<file path="src/rtl/fifo_uart_drain_if.sv">
`default_nettype none
// ============================================================================
//  Module   : fifo_uart_drain_if
//  Purpose  : Read-port bundle between a byte FIFO and its drain.
//             master = the reader (drives the read strobe),
//             slave  = the FIFO (drives empty flag and read data).
//  Revision : 1.0  initial release
// ============================================================================
interface fifo_uart_drain_if #(
  parameter int DATA_W = 8
);
  logic              fifo_empty;
  logic [DATA_W-1:0] fifo_rd_data;
  logic              fifo_rd_en;

  modport master (
    input  fifo_empty,
    input  fifo_rd_data,
    output fifo_rd_en
  );

  modport slave (
    output fifo_empty,
    output fifo_rd_data,
    input  fifo_rd_en
  );
endinterface
`default_nettype wire

</file>
<file path="src/rtl/fifo_uart_drain.sv">
`default_nettype none
// ============================================================================
//  Module   : fifo_uart_drain
//  Purpose  : Pops bytes from a FIFO one at a time and serialises each one
//             LSB-first as a UART frame on tx (8N1 by default).
//             Optional feature macro: PARITY_EN -- when defined, an even
//             parity bit is inserted between the data bits and the stop bit
//             (8E1 frame).
//  Revision : 1.0  initial release
// ============================================================================
module fifo_uart_drain #(
  parameter int CLKS_PER_BIT = 16,   // clk cycles per UART bit, >= 2
  parameter int DATA_W       = 8     // FIFO word / UART payload width, >= 2
) (
  input  wire logic         clk,
  input  wire logic         rst_n,
  input  wire logic         ena,
  fifo_uart_drain_if.master fifo,
  output logic              tx,
  output logic              busy,
  output logic              frame_done
);

  localparam int BAUD_W = $clog2(CLKS_PER_BIT);
  localparam int BIT_W  = (DATA_W > 1) ? $clog2(DATA_W) : 1;

  localparam logic [BAUD_W-1:0] C_BAUD_LAST = BAUD_W'(CLKS_PER_BIT - 1);
  localparam logic [BIT_W-1:0]  C_BIT_LAST  = BIT_W'(DATA_W - 1);

  localparam logic [2:0] S_IDLE   = 3'd0;
  localparam logic [2:0] S_POP    = 3'd1;
  localparam logic [2:0] S_LOAD   = 3'd2;
  localparam logic [2:0] S_START  = 3'd3;
  localparam logic [2:0] S_DATA   = 3'd4;
`ifdef PARITY_EN
  localparam logic [2:0] S_PARITY = 3'd5;
`endif
  localparam logic [2:0] S_STOP   = 3'd6;

  logic [2:0]        state_q;
  logic [2:0]        state_d;
  logic [BAUD_W-1:0] baud_q;
  logic [BIT_W-1:0]  bit_q;
  logic [DATA_W-1:0] shift_q;
  // Pop request: set by an IDLE cycle that saw ena && !fifo_empty, so the
  // read strobe is issued in the following cycle. This leaves one plain IDLE
  // cycle between back-to-back frames.
  logic              pend_q;
`ifdef PARITY_EN
  logic              parity_q;
`endif

  logic              w_baud_last;
  logic              w_bit_last;
  logic              w_timed;
  logic              w_rd_en;

  assign w_baud_last = (baud_q == C_BAUD_LAST);
  assign w_bit_last  = (bit_q == C_BIT_LAST);

  // Baud counter only runs while a serial bit is on the line.
  always_comb begin
    w_timed = 1'b0;
    case (state_q)
      S_START,
      S_DATA,
`ifdef PARITY_EN
      S_PARITY,
`endif
      S_STOP:  w_timed = 1'b1;
      default: w_timed = 1'b0;
    endcase
  end

  // State register; reset aborts any frame in flight.
  always_ff @(posedge clk or negedge rst_n) begin
    if (!rst_n) begin
      state_q <= S_IDLE;
    end else begin
      state_q <= state_d;
    end
  end

  // Next-state logic: POP/LOAD cover the FIFO read latency, bit states each
  // last one full baud period.
  always_comb begin
    state_d = state_q;
    case (state_q)
      S_IDLE: begin
        if (pend_q && !fifo.fifo_empty) begin
          state_d = S_POP;
        end
      end
      S_POP:   state_d = S_LOAD;
      S_LOAD:  state_d = S_START;
      S_START: begin
        if (w_baud_last) begin
          state_d = S_DATA;
        end
      end
      S_DATA: begin
        if (w_baud_last && w_bit_last) begin
`ifdef PARITY_EN
          state_d = S_PARITY;
`else
          state_d = S_STOP;
`endif
        end
      end
`ifdef PARITY_EN
      S_PARITY: begin
        if (w_baud_last) begin
          state_d = S_STOP;
        end
      end
`endif
      S_STOP: begin
        if (w_baud_last) begin
          state_d = S_IDLE;
        end
      end
      default: state_d = S_IDLE;
    endcase
  end

  // Output decode: tx is idle-high everywhere except start/data/parity.
  always_comb begin
    tx         = 1'b1;
    busy       = 1'b1;
    frame_done = 1'b0;
    w_rd_en    = 1'b0;
    case (state_q)
      S_IDLE: begin
        // The pop cycle itself already counts as busy.
        busy    = pend_q;
        // Gate with the live empty flag so the FIFO can never be under-read.
        w_rd_en = pend_q && !fifo.fifo_empty;
      end
      S_START: tx = 1'b0;
      S_DATA:  tx = shift_q[0];
`ifdef PARITY_EN
      S_PARITY: tx = parity_q;
`endif
      S_STOP:  frame_done = w_baud_last;
      default: begin
        tx = 1'b1;
      end
    endcase
  end

  assign fifo.fifo_rd_en = w_rd_en;

  // Pop request, baud/bit counters and the payload shift register.
  always_ff @(posedge clk or negedge rst_n) begin
    if (!rst_n) begin
      pend_q  <= 1'b0;
      baud_q  <= '0;
      bit_q   <= '0;
      shift_q <= '0;
    end else begin
      // ena is looked at only while idle and only for the next pop.
      pend_q <= (state_q == S_IDLE) && !pend_q && ena && !fifo.fifo_empty;

      // Cleared on every state entry so each bit gets a full period.
      if (state_d != state_q) begin
        baud_q <= '0;
      end else if (w_timed) begin
        baud_q <= baud_q + 1'b1;
      end else begin
        baud_q <= '0;
      end

      if (state_d != S_DATA) begin
        bit_q <= '0;
      end else if ((state_q == S_DATA) && w_baud_last) begin
        bit_q <= bit_q + 1'b1;
      end

      if (state_q == S_LOAD) begin
        shift_q <= fifo.fifo_rd_data;
      end else if ((state_q == S_DATA) && w_baud_last) begin
        shift_q <= shift_q >> 1;
      end
    end
  end

`ifdef PARITY_EN
  // Even parity of the payload, captured alongside it.
  always_ff @(posedge clk or negedge rst_n) begin
    if (!rst_n) begin
      parity_q <= 1'b0;
    end else if (state_q == S_LOAD) begin
      parity_q <= ^fifo.fifo_rd_data;
    end
  end
`endif

endmodule
`default_nettype wire

</file>
<file path="src/flat_wrapper.sv">
// flat-port wrapper written by rule: the top's interface ports become plain ports
module fifo_uart_drain_flat 
#(
  parameter int CLKS_PER_BIT = 16,                                   
  parameter int DATA_W       = 8                                            
)
  (clk, rst_n, ena, tx, busy, frame_done, fifo_fifo_empty, fifo_fifo_rd_data, fifo_fifo_rd_en);
  fifo_uart_drain_if #(.DATA_W(DATA_W)) fifo_i ();
  input  wire logic clk;
  input  wire logic rst_n;
  input  wire logic ena;
  output logic tx;
  output logic busy;
  output logic frame_done;
  input wire logic [$bits(fifo_i.fifo_empty)-1:0] fifo_fifo_empty;
  input wire logic [$bits(fifo_i.fifo_rd_data)-1:0] fifo_fifo_rd_data;
  output wire logic [$bits(fifo_i.fifo_rd_en)-1:0] fifo_fifo_rd_en;
  assign fifo_i.fifo_empty = fifo_fifo_empty;
  assign fifo_i.fifo_rd_data = fifo_fifo_rd_data;
  assign fifo_fifo_rd_en = fifo_i.fifo_rd_en;
  fifo_uart_drain #(.CLKS_PER_BIT(CLKS_PER_BIT), .DATA_W(DATA_W)) u_core (.clk(clk), .rst_n(rst_n), .ena(ena), .fifo(fifo_i), .tx(tx), .busy(busy), .frame_done(frame_done));
endmodule
</file>
<file path="config.mk">
export PLATFORM = ihp-sg13g2
export DESIGN_NAME = fifo_uart_drain_flat
export DESIGN_NICKNAME = d
export VERILOG_FILES = /design/src/rtl/fifo_uart_drain_if.sv /design/src/rtl/fifo_uart_drain.sv /design/src/flat_wrapper.sv
export SDC_FILE = /design/constraint.sdc
export NUM_CORES = 1
export LEC_CHECK = 0
export BUFFER_PORTS_ARGS = -buffer_cell sg13g2_buf_2
export CAP_MARGIN = 10
export CELL_PAD_IN_SITES_DETAIL_PLACEMENT = 2
export CELL_PAD_IN_SITES_GLOBAL_PLACEMENT = 2
export CORE_AREA = 22 22 100 103
export CTS_BUF_LIST = sg13g2_buf_8
export DETAILED_ROUTE_END_ITERATION = 8
export DIE_AREA = 0 0 122 125
export GPL_TIMING_DRIVEN = 1
export PLACE_DENSITY = 0.67
export SYNTH_ARGS = -nofsm -noshare
export SYNTH_HDL_FRONTEND = slang
export SYNTH_SLANG_ARGS = --single-unit
</file>
<file path="constraint.sdc">
create_clock -name clk -period 1.1 [get_ports clk]
set_input_delay 0.055 -clock clk [delete_from_list [all_inputs] [get_ports clk]]
set_output_delay 0.055 -clock clk [all_outputs]
set_load 0.02 [all_outputs]
</file>
After elaboration in Yosys (flattened, before gate mapping). Cells that the tools add are included.

Logic and storage cells: 44. Output and inout bits: 4. Register bits after elaboration: 19. RAM bits: 0. Bits of input ports: 12. ROM bits: 0. Latch bits: 0. Memories: 0.

Bitwise gates (word level): 0. Reductions and logical operators: 12. Equality and inequality tests: 9. Shifts and indexed selects: 0. $mul: 0. Magnitude comparators: 0. Add/sub/neg operators: 2. Div/mod/pow operators: 0. Multiplexer cells: 16.

Operators by type and width (number): 3-bit 2-to-1 mux (6); 3-bit one-hot mux with 6 select lines (1); 8-bit 2-to-1 mux (2); 3-bit == test, second input constant (3); 4-bit 2-to-1 mux (2); 3-bit by 2-bit == test with 1-bit output, second input constant (2); 1-bit logical AND (6); 4-bit by 1-bit adder with 4-bit output, second input constant (1); 4-bit == test, second input constant (1); 1-bit 2-to-1 mux (4); 2-bit nonzero test (2); 3-bit by 1-bit adder with 3-bit output, second input constant (1); 3-bit by 1-bit == test with 1-bit output, second input constant (1); 3-bit logical NOT (1); 3-bit inequality test (1); 3-bit inequality test, second input constant (1); 3-bit OR reduction (1); 1-bit logical NOT (2); 1-bit one-hot mux with 2 select lines (1).

Depth between registers and ports, before layout. Gate-level depths: netlist of run 1.

Depth after elaboration: 6. Mapped depth: 5. Gate-level depth less buffers: 4.

Least setup slack after synthesis of run 1. Ideal clock, no wire load.

Kind: register -> register. From: reg u_core.baud_q[0]. To: reg u_core.shift_q[6]. Arrival time: 0.993 ns. Cell stages (with the launch flop): 6. Path buffers: 1. Path slack: -0.015 ns. Data required time: 0.978 ns. Cells stage by stage: dfrbpq_1 > nand4_1 > buf_4 > nor3_2 > mux2_1 > mux2_1.

Cells in the longest elaborated chain, start to end: 3.

RTL lines: start: declaration (RTL line fifo_uart_drain.sv:42) `logic [BAUD_W-1:0] baud_q;`; start signal: assignment (RTL line fifo_uart_drain.sv:168) `baud_q <= baud_q + 1'b1;`; 4-bit == test (RTL line fifo_uart_drain.sv:58) `assign w_baud_last = (baud_q == C_BAUD_LAST);`; 1-bit logical AND (RTL line fifo_uart_drain.sv:181) `end else if ((state_q == S_DATA) && w_baud_last) begin`; 2-bit nonzero test (no source line); end signal: assignment (RTL line fifo_uart_drain.sv:180) `shift_q <= fifo.fifo_rd_data;`; end signal: assignment (RTL line fifo_uart_drain.sv:182) `shift_q <= shift_q >> 1;`; end: declaration (RTL line fifo_uart_drain.sv:44) `logic [DATA_W-1:0] shift_q;`.

No other way between the ends. A chain may end at the register's enable or synchronous reset.

Worst setup path after layout of run 1.
From: reg u_core.baud_q[2]. To: reg u_core.shift_q[5].

Same word-level chain as after synthesis.

==> results of run 1 <==
-- stage by stage --
step,util (%),cells,hold slack [ns]
after floorplan,-,92,0.114
after detailed placement,31.1,112,0.191
after global placement,31.1,112,0.188
final,33.4,118,0.0417
after global routing,33.4,118,0.0459
after CTS,33.1,118,0.0403
-- power breakdown --
group / internal [mW] / total (mW) / switching, mW
clock network: 0.337 / 0.518 / 0.181
logic: 0.324 / 0.589 / 0.265
registers: 1.30 / 1.41 / 0.113
total: 1.96 / 2.52 / 0.559
-- registers in the layout, indices dropped and copies added (netlist names) --
register,cells
u_core.shift_q,8
u_core.bit_q,3
u_core.state_q,3
u_core.pend_q,1
u_core.baud_q,4
-- synthesized netlist by cell type, types with 2 or more instances --
library cell and instances:
nand3_1 8, mux2_1 14, o21ai_1 4, nand3b_1 2, nor2b_1 2, nor2_1 10, a22oi_1 2, or2_1 2
inv_1 3, xnor2_1 2, a21oi_1 3, dfrbpq_1 19, nand2_1 6, xor2_1 2
-- critical path, stage by stage, from the launching register on --
cell and delay (ns):
dfrbpq_2 0.20, nand4_1 0.18, nor3_2 0.14, buf_8 0.12
mux2_1 0.16, mux2_1 0.12
-- routing by layer --
layer   up-vias  global-route usage [%]  routed length, um
Metal1      392                       -                  -
Metal2      313                    7.63               1790
Metal3        0                    5.50               1440
Metal4        0                       0                  0
Metal5        -                       0                  0
-- cell type report --
type	count	area (um2)	area share, %
flip-flops and latches	19	936	45.5
multi-input cells	67	773	37.5
repair buffers	23	210	10.2
clock buffers	5	118	5.73
inverters	3	16.3	0.793
clock inverters	1	5.44	0.264
-- final timing paths --
kind / startpoint / end / slack, ns / cells past startpoint
worst max-delay path: u_core.baud_q[2] / u_core.shift_q[5] / 0.06 / 5
worst min-delay path: fifo_fifo_empty / u_core.pend_q / 0.04 / 2
worst max register to register: u_core.baud_q[2] / u_core.shift_q[5] / 0.06 / 5
worst min register to register: u_core.shift_q[7] / u_core.shift_q[7] / 0.30 / 2
max in group asynchronous: rst_n / u_core.shift_q[6] / 0.64 / 2
min in group asynchronous: rst_n / u_core.baud_q[2] / 0.17 / 1
-- layout by cell type, fill, tap and decap left out --
| cell type | instances |
|---|---|
| buf_2 | 15 |
| a21o_1 | 1 |
| and2_1 | 1 |
| nand3b_1 | 2 |
| nand2b_2 | 1 |
| o21ai_1 | 4 |
| dfrbpq_2 | 3 |
| nand2_1 | 6 |
| inv_1 | 4 |
| buf_8 | 6 |
| a22oi_1 | 2 |
| a21oi_1 | 3 |
| or2_1 | 2 |
| nor2_2 | 1 |
| nand3_1 | 8 |
| nor3_2 | 1 |
| dfrbpq_1 | 16 |
| nand2b_1 | 1 |
| nor2b_1 | 2 |
| mux2_1 | 14 |
| nand4_1 | 1 |
| buf_1 | 7 |
| nor3_1 | 1 |
| or4_1 | 1 |
| and4_1 | 1 |
| nor2_1 | 9 |
| nor4_1 | 1 |
| xnor2_1 | 2 |
| xor2_1 | 2 |
-- logic make-up (layout without fill, tap and decap cells) --
kind of cell | after synthesis | count (layout) | synth area share [%]
AND/OR/NAND/NOR | 39 | 39 | 20.6
buffers and inverters | 6 | 32 | 2.70
AO/OA/AOI/OAI | 10 | 10 | 5.60
flip-flops | 19 | 19 | 53.3
XOR/XNOR | 4 | 4 | 3.32
multiplexers | 14 | 14 | 14.5
==> results.yml, run 1 <==
cts:
  ctsResizeCount: 0
  hold_buffers: 0
  cts.sinks: 19
  h-tree-depth: 2
  tritoncts: "done"
  postCtsSetupBuffers: 0
  cts-root-buf: "buf_8"
  clockBufferDepth: 2
  cts.clk_slew.worst_paths_ns: 0.03
  insertion_delay_ns: 0.14
  numCtsBuffers: 5
power_and_ir_drop:
  power_density_nw_per_um2: 1220
  p_total_mw: 2.52
  ir_drop_mv: 7.00
  power_leakage_nw: 264
timing:
  layout_setup_ws_ns: 0.0607
  max_slew.worst_pin.slew_ns: 0.306
  final.period_utilization_pct: 94.5
  fin_skew_ns: 0.00344
  rsz0062_at_grt: "no"
  report.final.slew_viol_count: 0
  fmax_ghz: 0.962
  finalSetupTns_ns: 0
  period_minus_slack_ns: 1.04
  finalSetupViolations: 0
  hold_violations: 0
  drv_fanout: 0
  max-slew-margin-rel_pct: 87.8
route:
  postRouteAntennaNets: 0
  drc_errors: 0
  finalWirelength_um: 3220
  vias_per_cell: 5.97
  firstDrtPassIters: 3
  wl_per_cell_um: 27.3
  vias: 705
  drt-initial-drc-count: 31
finish:
  fillers: 424
  syn2layout_area_growth_pct: 17.9
  drive_gt1_share_pct: 22.9
  fin_area_um2: 2060
  insertedDiodeCount: 0
  nets: 131
synth:
  ys_ff_latch: 19
  netlist.area_leader.share_pct: 53.3
  ys_warn_count: 1
  syn_area_um2: 1750
  synthFlopType: "dfrbpq_1"
  synth_cell_types: 27
  netlist_instances: 92
  synthTopCellsByArea: "dfrbpq_1, mux2_1, nand3_1, nor2_1, nand2_1"
  synth.largest_area_cell: "dfrbpq_1"
  seq_area_frac_synth_pct: 53.3
  postSynthAreaPerCell_um2: 19.0
  synth_nets: 104
worst_setup_path:
  cp.required_ns: 1.12
  critical_path_peak_fanout: 8
  crit_path_end_kind: "flop"
  startpoint_type: "flop"
  crit_type: "reg -> reg"
  cp.arrival_ns: 1.06
floorplan:
  io_pins: 16
  num_rows: 21
  die_w_um: 122
  die-area_um2: 15300
  core_um2: 6170
  start_util_pct: 28.3
  nWellTaps: 0
  fp.dieH_um: 125
grt:
  grt_pass1_vias: 847
  grtUsageTotal_pct: 3.23
  grt_pass1_wl_um: 5360
  antenna_found_initial: 0
  grt_overflow_total: 0
  grt_max_degree: 9
placement:
  dp_hpwl_um: 2520
  place_area_um2: 1920
  io_buffers: 15
  gp_congestion: 0.496
  pre_cts_ws_ns: 0.0633
worst_hold_path:
  hp-class: "in -> reg"
outcome:
  outcome: "complete, no violations"
run:
  max_cap_violations: 0
Power figures use the tool's default switching activity.
==> inputs of run 2 (changes only) <==
Settings changed: ABC_AREA from default to 1, CORE_AREA 22 22 100 103 to 22 22 101 104, DIE_AREA 0 0 122 125 to 0 0 123 126, PLACE_DENSITY 0.67 to 0.7.
==> run 2 against run 1 <==
  * Combinational power decreased by 93%
  * Utilization increased by 1.6 points
  * First-iteration DRC count increased by 3.2%
  * Synthesized cell count increased by 28%
  * Area after synthesis increased by 2.2%
  * Via count increased by 20%
  * Critical path type unchanged
  * Largest cell class unchanged
==> results.yml, run 2 <==
route:
  routed-wl-metal4_um: 13
  wl_per_cell_um: 24.2
  finalWirelength_um: 3730
  drc_errors: 0
  vias: 848
  vias_per_cell: 5.51
  route.metal3.wl_um: 1360
  postRouteAntennaNets: 0
  wl_metal2_um: 2360
  drt-initial-drc-count: 32
  firstDrtPassIters: 4
timing:
  layout_setup_ws_ns: 0.0493
  hold_violations: 0
  finalSetupViolations: 0
  whs_ns: 0.0446
  fmax_ghz: 0.952
  fin_skew_ns: 0.00244
  final.period_utilization_pct: 95.5
  report.final.slew_viol_count: 0
  drv_fanout: 0
  max_slew.worst_pin.slew_ns: 0.203
  max-slew-margin-rel_pct: 91.9
  finalSetupTns_ns: 0
  period_minus_slack_ns: 1.05
synth:
  postSynthAreaPerCell_um2: 15.1
  synthTopCellsByArea: "dfrbpq_1, nor2_1, nor3_1, inv_1, nand2_1"
  netlist_instances: 118
  netlist.area_leader.share_pct: 52.1
  synth_nets: 130
  syn_area_um2: 1790
  ys_warn_count: 1
  synth_common_cells: "dfrbpq_1, inv_1, nor2_1, nand2_1, nor3_1"
  ys_ff_latch: 19
  synth_most_common_cell: "dfrbpq_1"
  synth.largest_area_cell: "dfrbpq_1"
  seq_area_frac_synth_pct: 52.1
  synthFlopType: "dfrbpq_1"
  synth_cell_types: 20
power_and_ir_drop:
  p_seq_share_pct: 61.8
  power_leakage_nw: 258
  p_sw_mw: 0.213
  pwr-share-clk_pct: 35.4
  power_density_nw_per_um2: 681
  ir_drop_mv: 9.91
  intPower_mw: 1.27
  combPwrFrac_pct: 2.8
  swShare_pct: 14.3
worst_setup_path:
  slowest_stage: "dfrbpq_2"
  startpoint: "u_core.baud_q[0]"
  startpoint_type: "flop"
  critPathMaxStageDelay_ns: 0.20
  crit_buf_inv: 2
  cp.arrival_ns: 1.06
  critical_path_peak_fanout: 4
  worstReg2RegStart: "u_core.baud_q[0]"
  path_cells: "nand2_2, nor3_2, buf_2, nor2_1, nor2_2, nand3_1, buf_4, nor3_1"
  cp.required_ns: 1.11
  cp_top_family: "simple AND/OR/NAND/NOR gates"
  crit_path_end_kind: "flop"
  crit_type: "reg -> reg"
placement:
  pre_cts_ws_ns: -0.00759
  dp_hpwl_um: 2950
  place_area_um2: 2010
  gp_congestion: 0.477
  io_buffers: 15
floorplan:
  start_util_pct: 28.6
  die-area_um2: 15500
  io_pins: 16
  die_w_um: 123
  num_rows: 21
  fp.dieH_um: 126
  core_um2: 6250
  nWellTaps: 0
grt:
  grt_pass1_wl_um: 5900
  antenna_found_initial: 0
  grt_pass1_vias: 965
  grt_overflow_total: 0
  grtUsageTotal_pct: 3.52
  grt_max_degree: 9
cts:
  cts-root-buf: "buf_8"
  h-tree-depth: 2
  cts.clk_slew.worst_paths_ns: 0.03
  cts.sinks: 19
  numCtsBuffers: 5
  tritoncts: "done"
  clockBufferDepth: 2
  insertion_delay_ns: 0.14
finish:
  fin_area_um2: 2180
  mostFrequentLayoutCell: "inv_1"
  insertedDiodeCount: 0
  reg_top3: "u_core.shift_q (8), u_core.baud_q (4)"
  largest_reg_flops: 8
  syn2layout_area_growth_pct: 22.4
  most-common-layout-cells: "inv_1, dfrbpq_1, buf_2"
  drive_gt1_share_pct: 24.7
  regMostFlops: "u_core.shift_q"
  nets: 167
worst_hold_path:
  hp-class: "in -> reg"
  hold_start: "fifo_fifo_empty"
outcome:
  outcome: "complete, no violations"
run:
  max_cap_violations: 0
## run 2: cell count changes after synthesis, sizes merged, moves of 4 or more
cell   before  now
a21oi       3    7
inv         3   18
mux2       14    0
nand2       6   16
nor2       10   16
nor2b       2    6
nor3        2   13
## run 2: worst paths after layout
kind                            depth (start not counted)           endpoint  slack (ns)
worst max-delay path                                    8    u_core.bit_q[0]        0.05
worst min-delay path                                    2      u_core.pend_q        0.04
worst max register to register                          8    u_core.bit_q[0]        0.05
worst min register to register                          1   u_core.baud_q[0]        0.28
max in group asynchronous                               2    u_core.bit_q[2]        0.73
min in group asynchronous                               1  u_core.state_q[0]        0.13
## run 2: worst register-to-register path: stages, from the launching register on
cell and delay, ns:
dfrbpq_2 0.20, nand2_2 0.06, nor3_2 0.15, buf_2 0.13, nor2_1 0.05, nor2_2 0.06
nand3_1 0.09, buf_4 0.10, nor3_1 0.08
## run 2: area by class of cell
cell class,instances,area (um2)
clock inverters,1,5.44
inverters,18,103
fillers,451,4060
repair buffers,33,316
clock buffers,5,118
multi-input cells,78,708
flip-flops and latches,19,934
## run 2: metal layers
layer | track usage, % | vias to the layer above | share of wire (%)
Metal1 | - | 465 | -
Metal2 | 10.2 | 381 | 63
Metal5 | 0 | - | 0
Metal4 | 0 | 0 | 0.35
Metal3 | 4.72 | 2 | 36
## run 2: through the flow
stage          total power [mW]  cells  util (%)
4_1_cts                    1.51    150      34.2
3_5_place_dp              0.967    144      32.2
5_1_grt                    1.54    154      35.0
3_3_place_gp              0.965    144      32.2
2_1_floorplan             0.938    118         -
6_report                   1.49    154      35.0
## run 2: repair_timing
item	4_1_cts	5_1_grt
pin swaps	0	3
resized for setup	1	3
endpoints found under the setup margin	5	9
hold buffers	0	0
setup buffers	0	4
## run 2: logic make-up after synthesis
kind of cell,after synthesis,synth area share [%]
compound gates,16,8.33
xor+xnor,1,0.813
simple gates,61,29.9
buf+inv,21,8.84
flops,19,52.1
## run 2: power groups by stage
stage / registers, mW / logic [mW] / clock network (mW)
after floorplan: 0.923 / 0.0147 / 0
after global placement: 0.923 / 0.0418 / 0
after detailed placement: 0.924 / 0.0434 / 0
after CTS: 0.917 / 0.0435 / 0.545
after global routing: 0.920 / 0.0477 / 0.575
final: 0.920 / 0.0423 / 0.526
==> inputs of run 3 (changes only) <==
Settings changed: CTS_CLUSTER_DIAMETER from default to 50, PLACE_DENSITY 0.7 to default, PLACE_DENSITY_LB_ADDON from default to 0.1.
==> run 3 against run 2 <==
  * First-iteration DRC count shrank 44%
  * Clock skew rose by 0.00096 ns
  * Maximum frequency is 2.9% higher
  * Combinational power about the same
  * Sequential cell count is the same
  * Cell count down 1.9%
  * Global-route usage down 0.12 points
  * Via count is 2.1% lower
  * Worst setup slack improved by 0.029 ns
  * Critical path type unchanged
  * Largest cell class unchanged
  * Highest routed layer unchanged
==> results.yml, run 3 (synthesized netlist as in run 2, its figures left out) <==
route:
  postRouteAntennaNets: 0
  wl_metal2_um: 2030
  drt-initial-drc-count: 18
  drc_errors: 0
  firstDrtPassIters: 4
  vias: 830
  finalWirelength_um: 3620
  vias_per_cell: 5.50
  routed-wl-metal4_um: 49
  wl_per_cell_um: 23.9
  route.metal3.wl_um: 1530
grt:
  antenna_found_initial: 0
  grt_pass1_wl_um: 5760
  grt_max_degree: 9
  grt_pass1_vias: 916
  grt_overflow_total: 0
  grtUsageTotal_pct: 3.40
floorplan:
  nWellTaps: 0
  num_rows: 21
  die_w_um: 123
  fp.dieH_um: 126
  core_um2: 6250
  die-area_um2: 15500
  io_pins: 16
  start_util_pct: 28.6
placement:
  dp_hpwl_um: 2880
  place_area_um2: 1980
  io_buffers: 15
  gp_congestion: 0.498
power_and_ir_drop:
  combPwrFrac_pct: 2.8
  power_density_nw_per_um2: 691
  p_sw_mw: 0.212
  p_total_mw: 1.49
  swShare_pct: 14.2
  ir_drop_mv: 7.26
  power_leakage_nw: 260
  intPower_mw: 1.28
  pwr-share-clk_pct: 35.3
  p_seq_share_pct: 61.9
finish:
  insertedDiodeCount: 0
  largest_reg_flops: 8
  most-common-layout-cells: "buf_2, inv_1, dfrbpq_1"
  regMostFlops: "u_core.shift_q"
  mostFrequentLayoutCell: "buf_2"
  nets: 164
  syn2layout_area_growth_pct: 20.6
  reg_top3: "u_core.shift_q (8), u_core.baud_q (4)"
  drive_gt1_share_pct: 27.8
  fin_area_um2: 2150
timing:
  finalSetupTns_ns: 0
  final.period_utilization_pct: 92.8
  finalSetupViolations: 0
  hold_violations: 0
  max_slew.worst_pin.slew_ns: 0.187
  period_minus_slack_ns: 1.02
  fin_skew_ns: 0.00340
  report.final.slew_viol_count: 0
  fmax_ghz: 0.979
  drv_fanout: 0
  max-slew-margin-rel_pct: 92.5
worst_setup_path:
  cp.required_ns: 1.11
  startpoint_type: "flop"
  critical_path_peak_fanout: 4
  crit_type: "reg -> reg"
  crit_path_end_kind: "flop"
  cp.arrival_ns: 1.03
cts:
  numCtsBuffers: 5
  tritoncts: "done"
  cts.sinks: 19
  insertion_delay_ns: 0.14
  cts-root-buf: "buf_8"
  hold_buffers: 0
  cts.clk_slew.worst_paths_ns: 0.03
  clockBufferDepth: 2
  h-tree-depth: 2
outcome:
  outcome: "complete, no violations"
worst_hold_path:
  hp-class: "in -> reg"
run:
  max_cap_violations: 0
run 3: critical path: stages, from the launching register on:
cell and delay (ns):
dfrbpq_2 0.20, nand2_2 0.07, nor3_2 0.15, buf_2 0.13, nand2_2 0.05, nand2_2 0.04
nand3_1 0.09, buf_4 0.10, nor3_1 0.07
run 3: power groups by stage:
stage / registers, mW / clock network (mW) / logic, mW
after floorplan: 0.923 / 0 / 0.0147
after global placement: 0.923 / 0 / 0.0423
after detailed placement: 0.924 / 0 / 0.0436
after CTS: 0.918 / 0.543 / 0.0438
after global routing: 0.922 / 0.565 / 0.0482
final: 0.921 / 0.525 / 0.0423
run 3: layout make-up:
type	instances	area [um2]
sequential	19	936
timing repair buffer	30	283
fill	452	4100
inverter	18	103
clock inverter	1	5.44
multi-input combinational	78	708
clock buffer	5	118
run 3: routing by layer:
| metal | global-route usage, % | vias up | share of wire [%] |
|---|---|---|---|
| Metal3 | 5.35 | 4 | 42 |
| Metal5 | 0 | - | 0 |
| Metal2 | 8.73 | 365 | 56 |
| Metal1 | - | 461 | - |
| Metal4 | 0 | 0 | 1.4 |
run 3: path summary, 6_finish.rpt:
check                                  from           endpoint  slack [ns]  depth (start not counted)
setup / recovery           u_core.baud_q[0]    u_core.bit_q[1]        0.08                          8
hold / removal              fifo_fifo_empty      u_core.pend_q        0.04                          2
setup reg to reg           u_core.baud_q[0]    u_core.bit_q[1]        0.08                          8
hold reg to reg            u_core.baud_q[0]   u_core.baud_q[0]        0.28                          1
max in group asynchronous             rst_n    u_core.bit_q[1]        0.74                          2
min in group asynchronous             rst_n  u_core.shift_q[7]        0.11                          1
run 3: per-stage QoR:
stage               hold WS (ns)  util (%)  cells  setup WS (ns)
floorplan                  0.114         -    118          0.188
global placement           0.189      31.7    142         0.0366
detailed placement         0.191      31.7    142         0.0199
CTS                       0.0384      33.7    148         0.0124
global route              0.0373      34.5    151       -0.00742
finish                    0.0446      34.5    151         0.0787
run 3: what timing repair did:
| item | in CTS | in global routing |
|---|---|---|
| gates resized for setup | 0 | 9 |
| setup endpoints to repair | 0 | 10 |
| setup buffers | 0 | 3 |
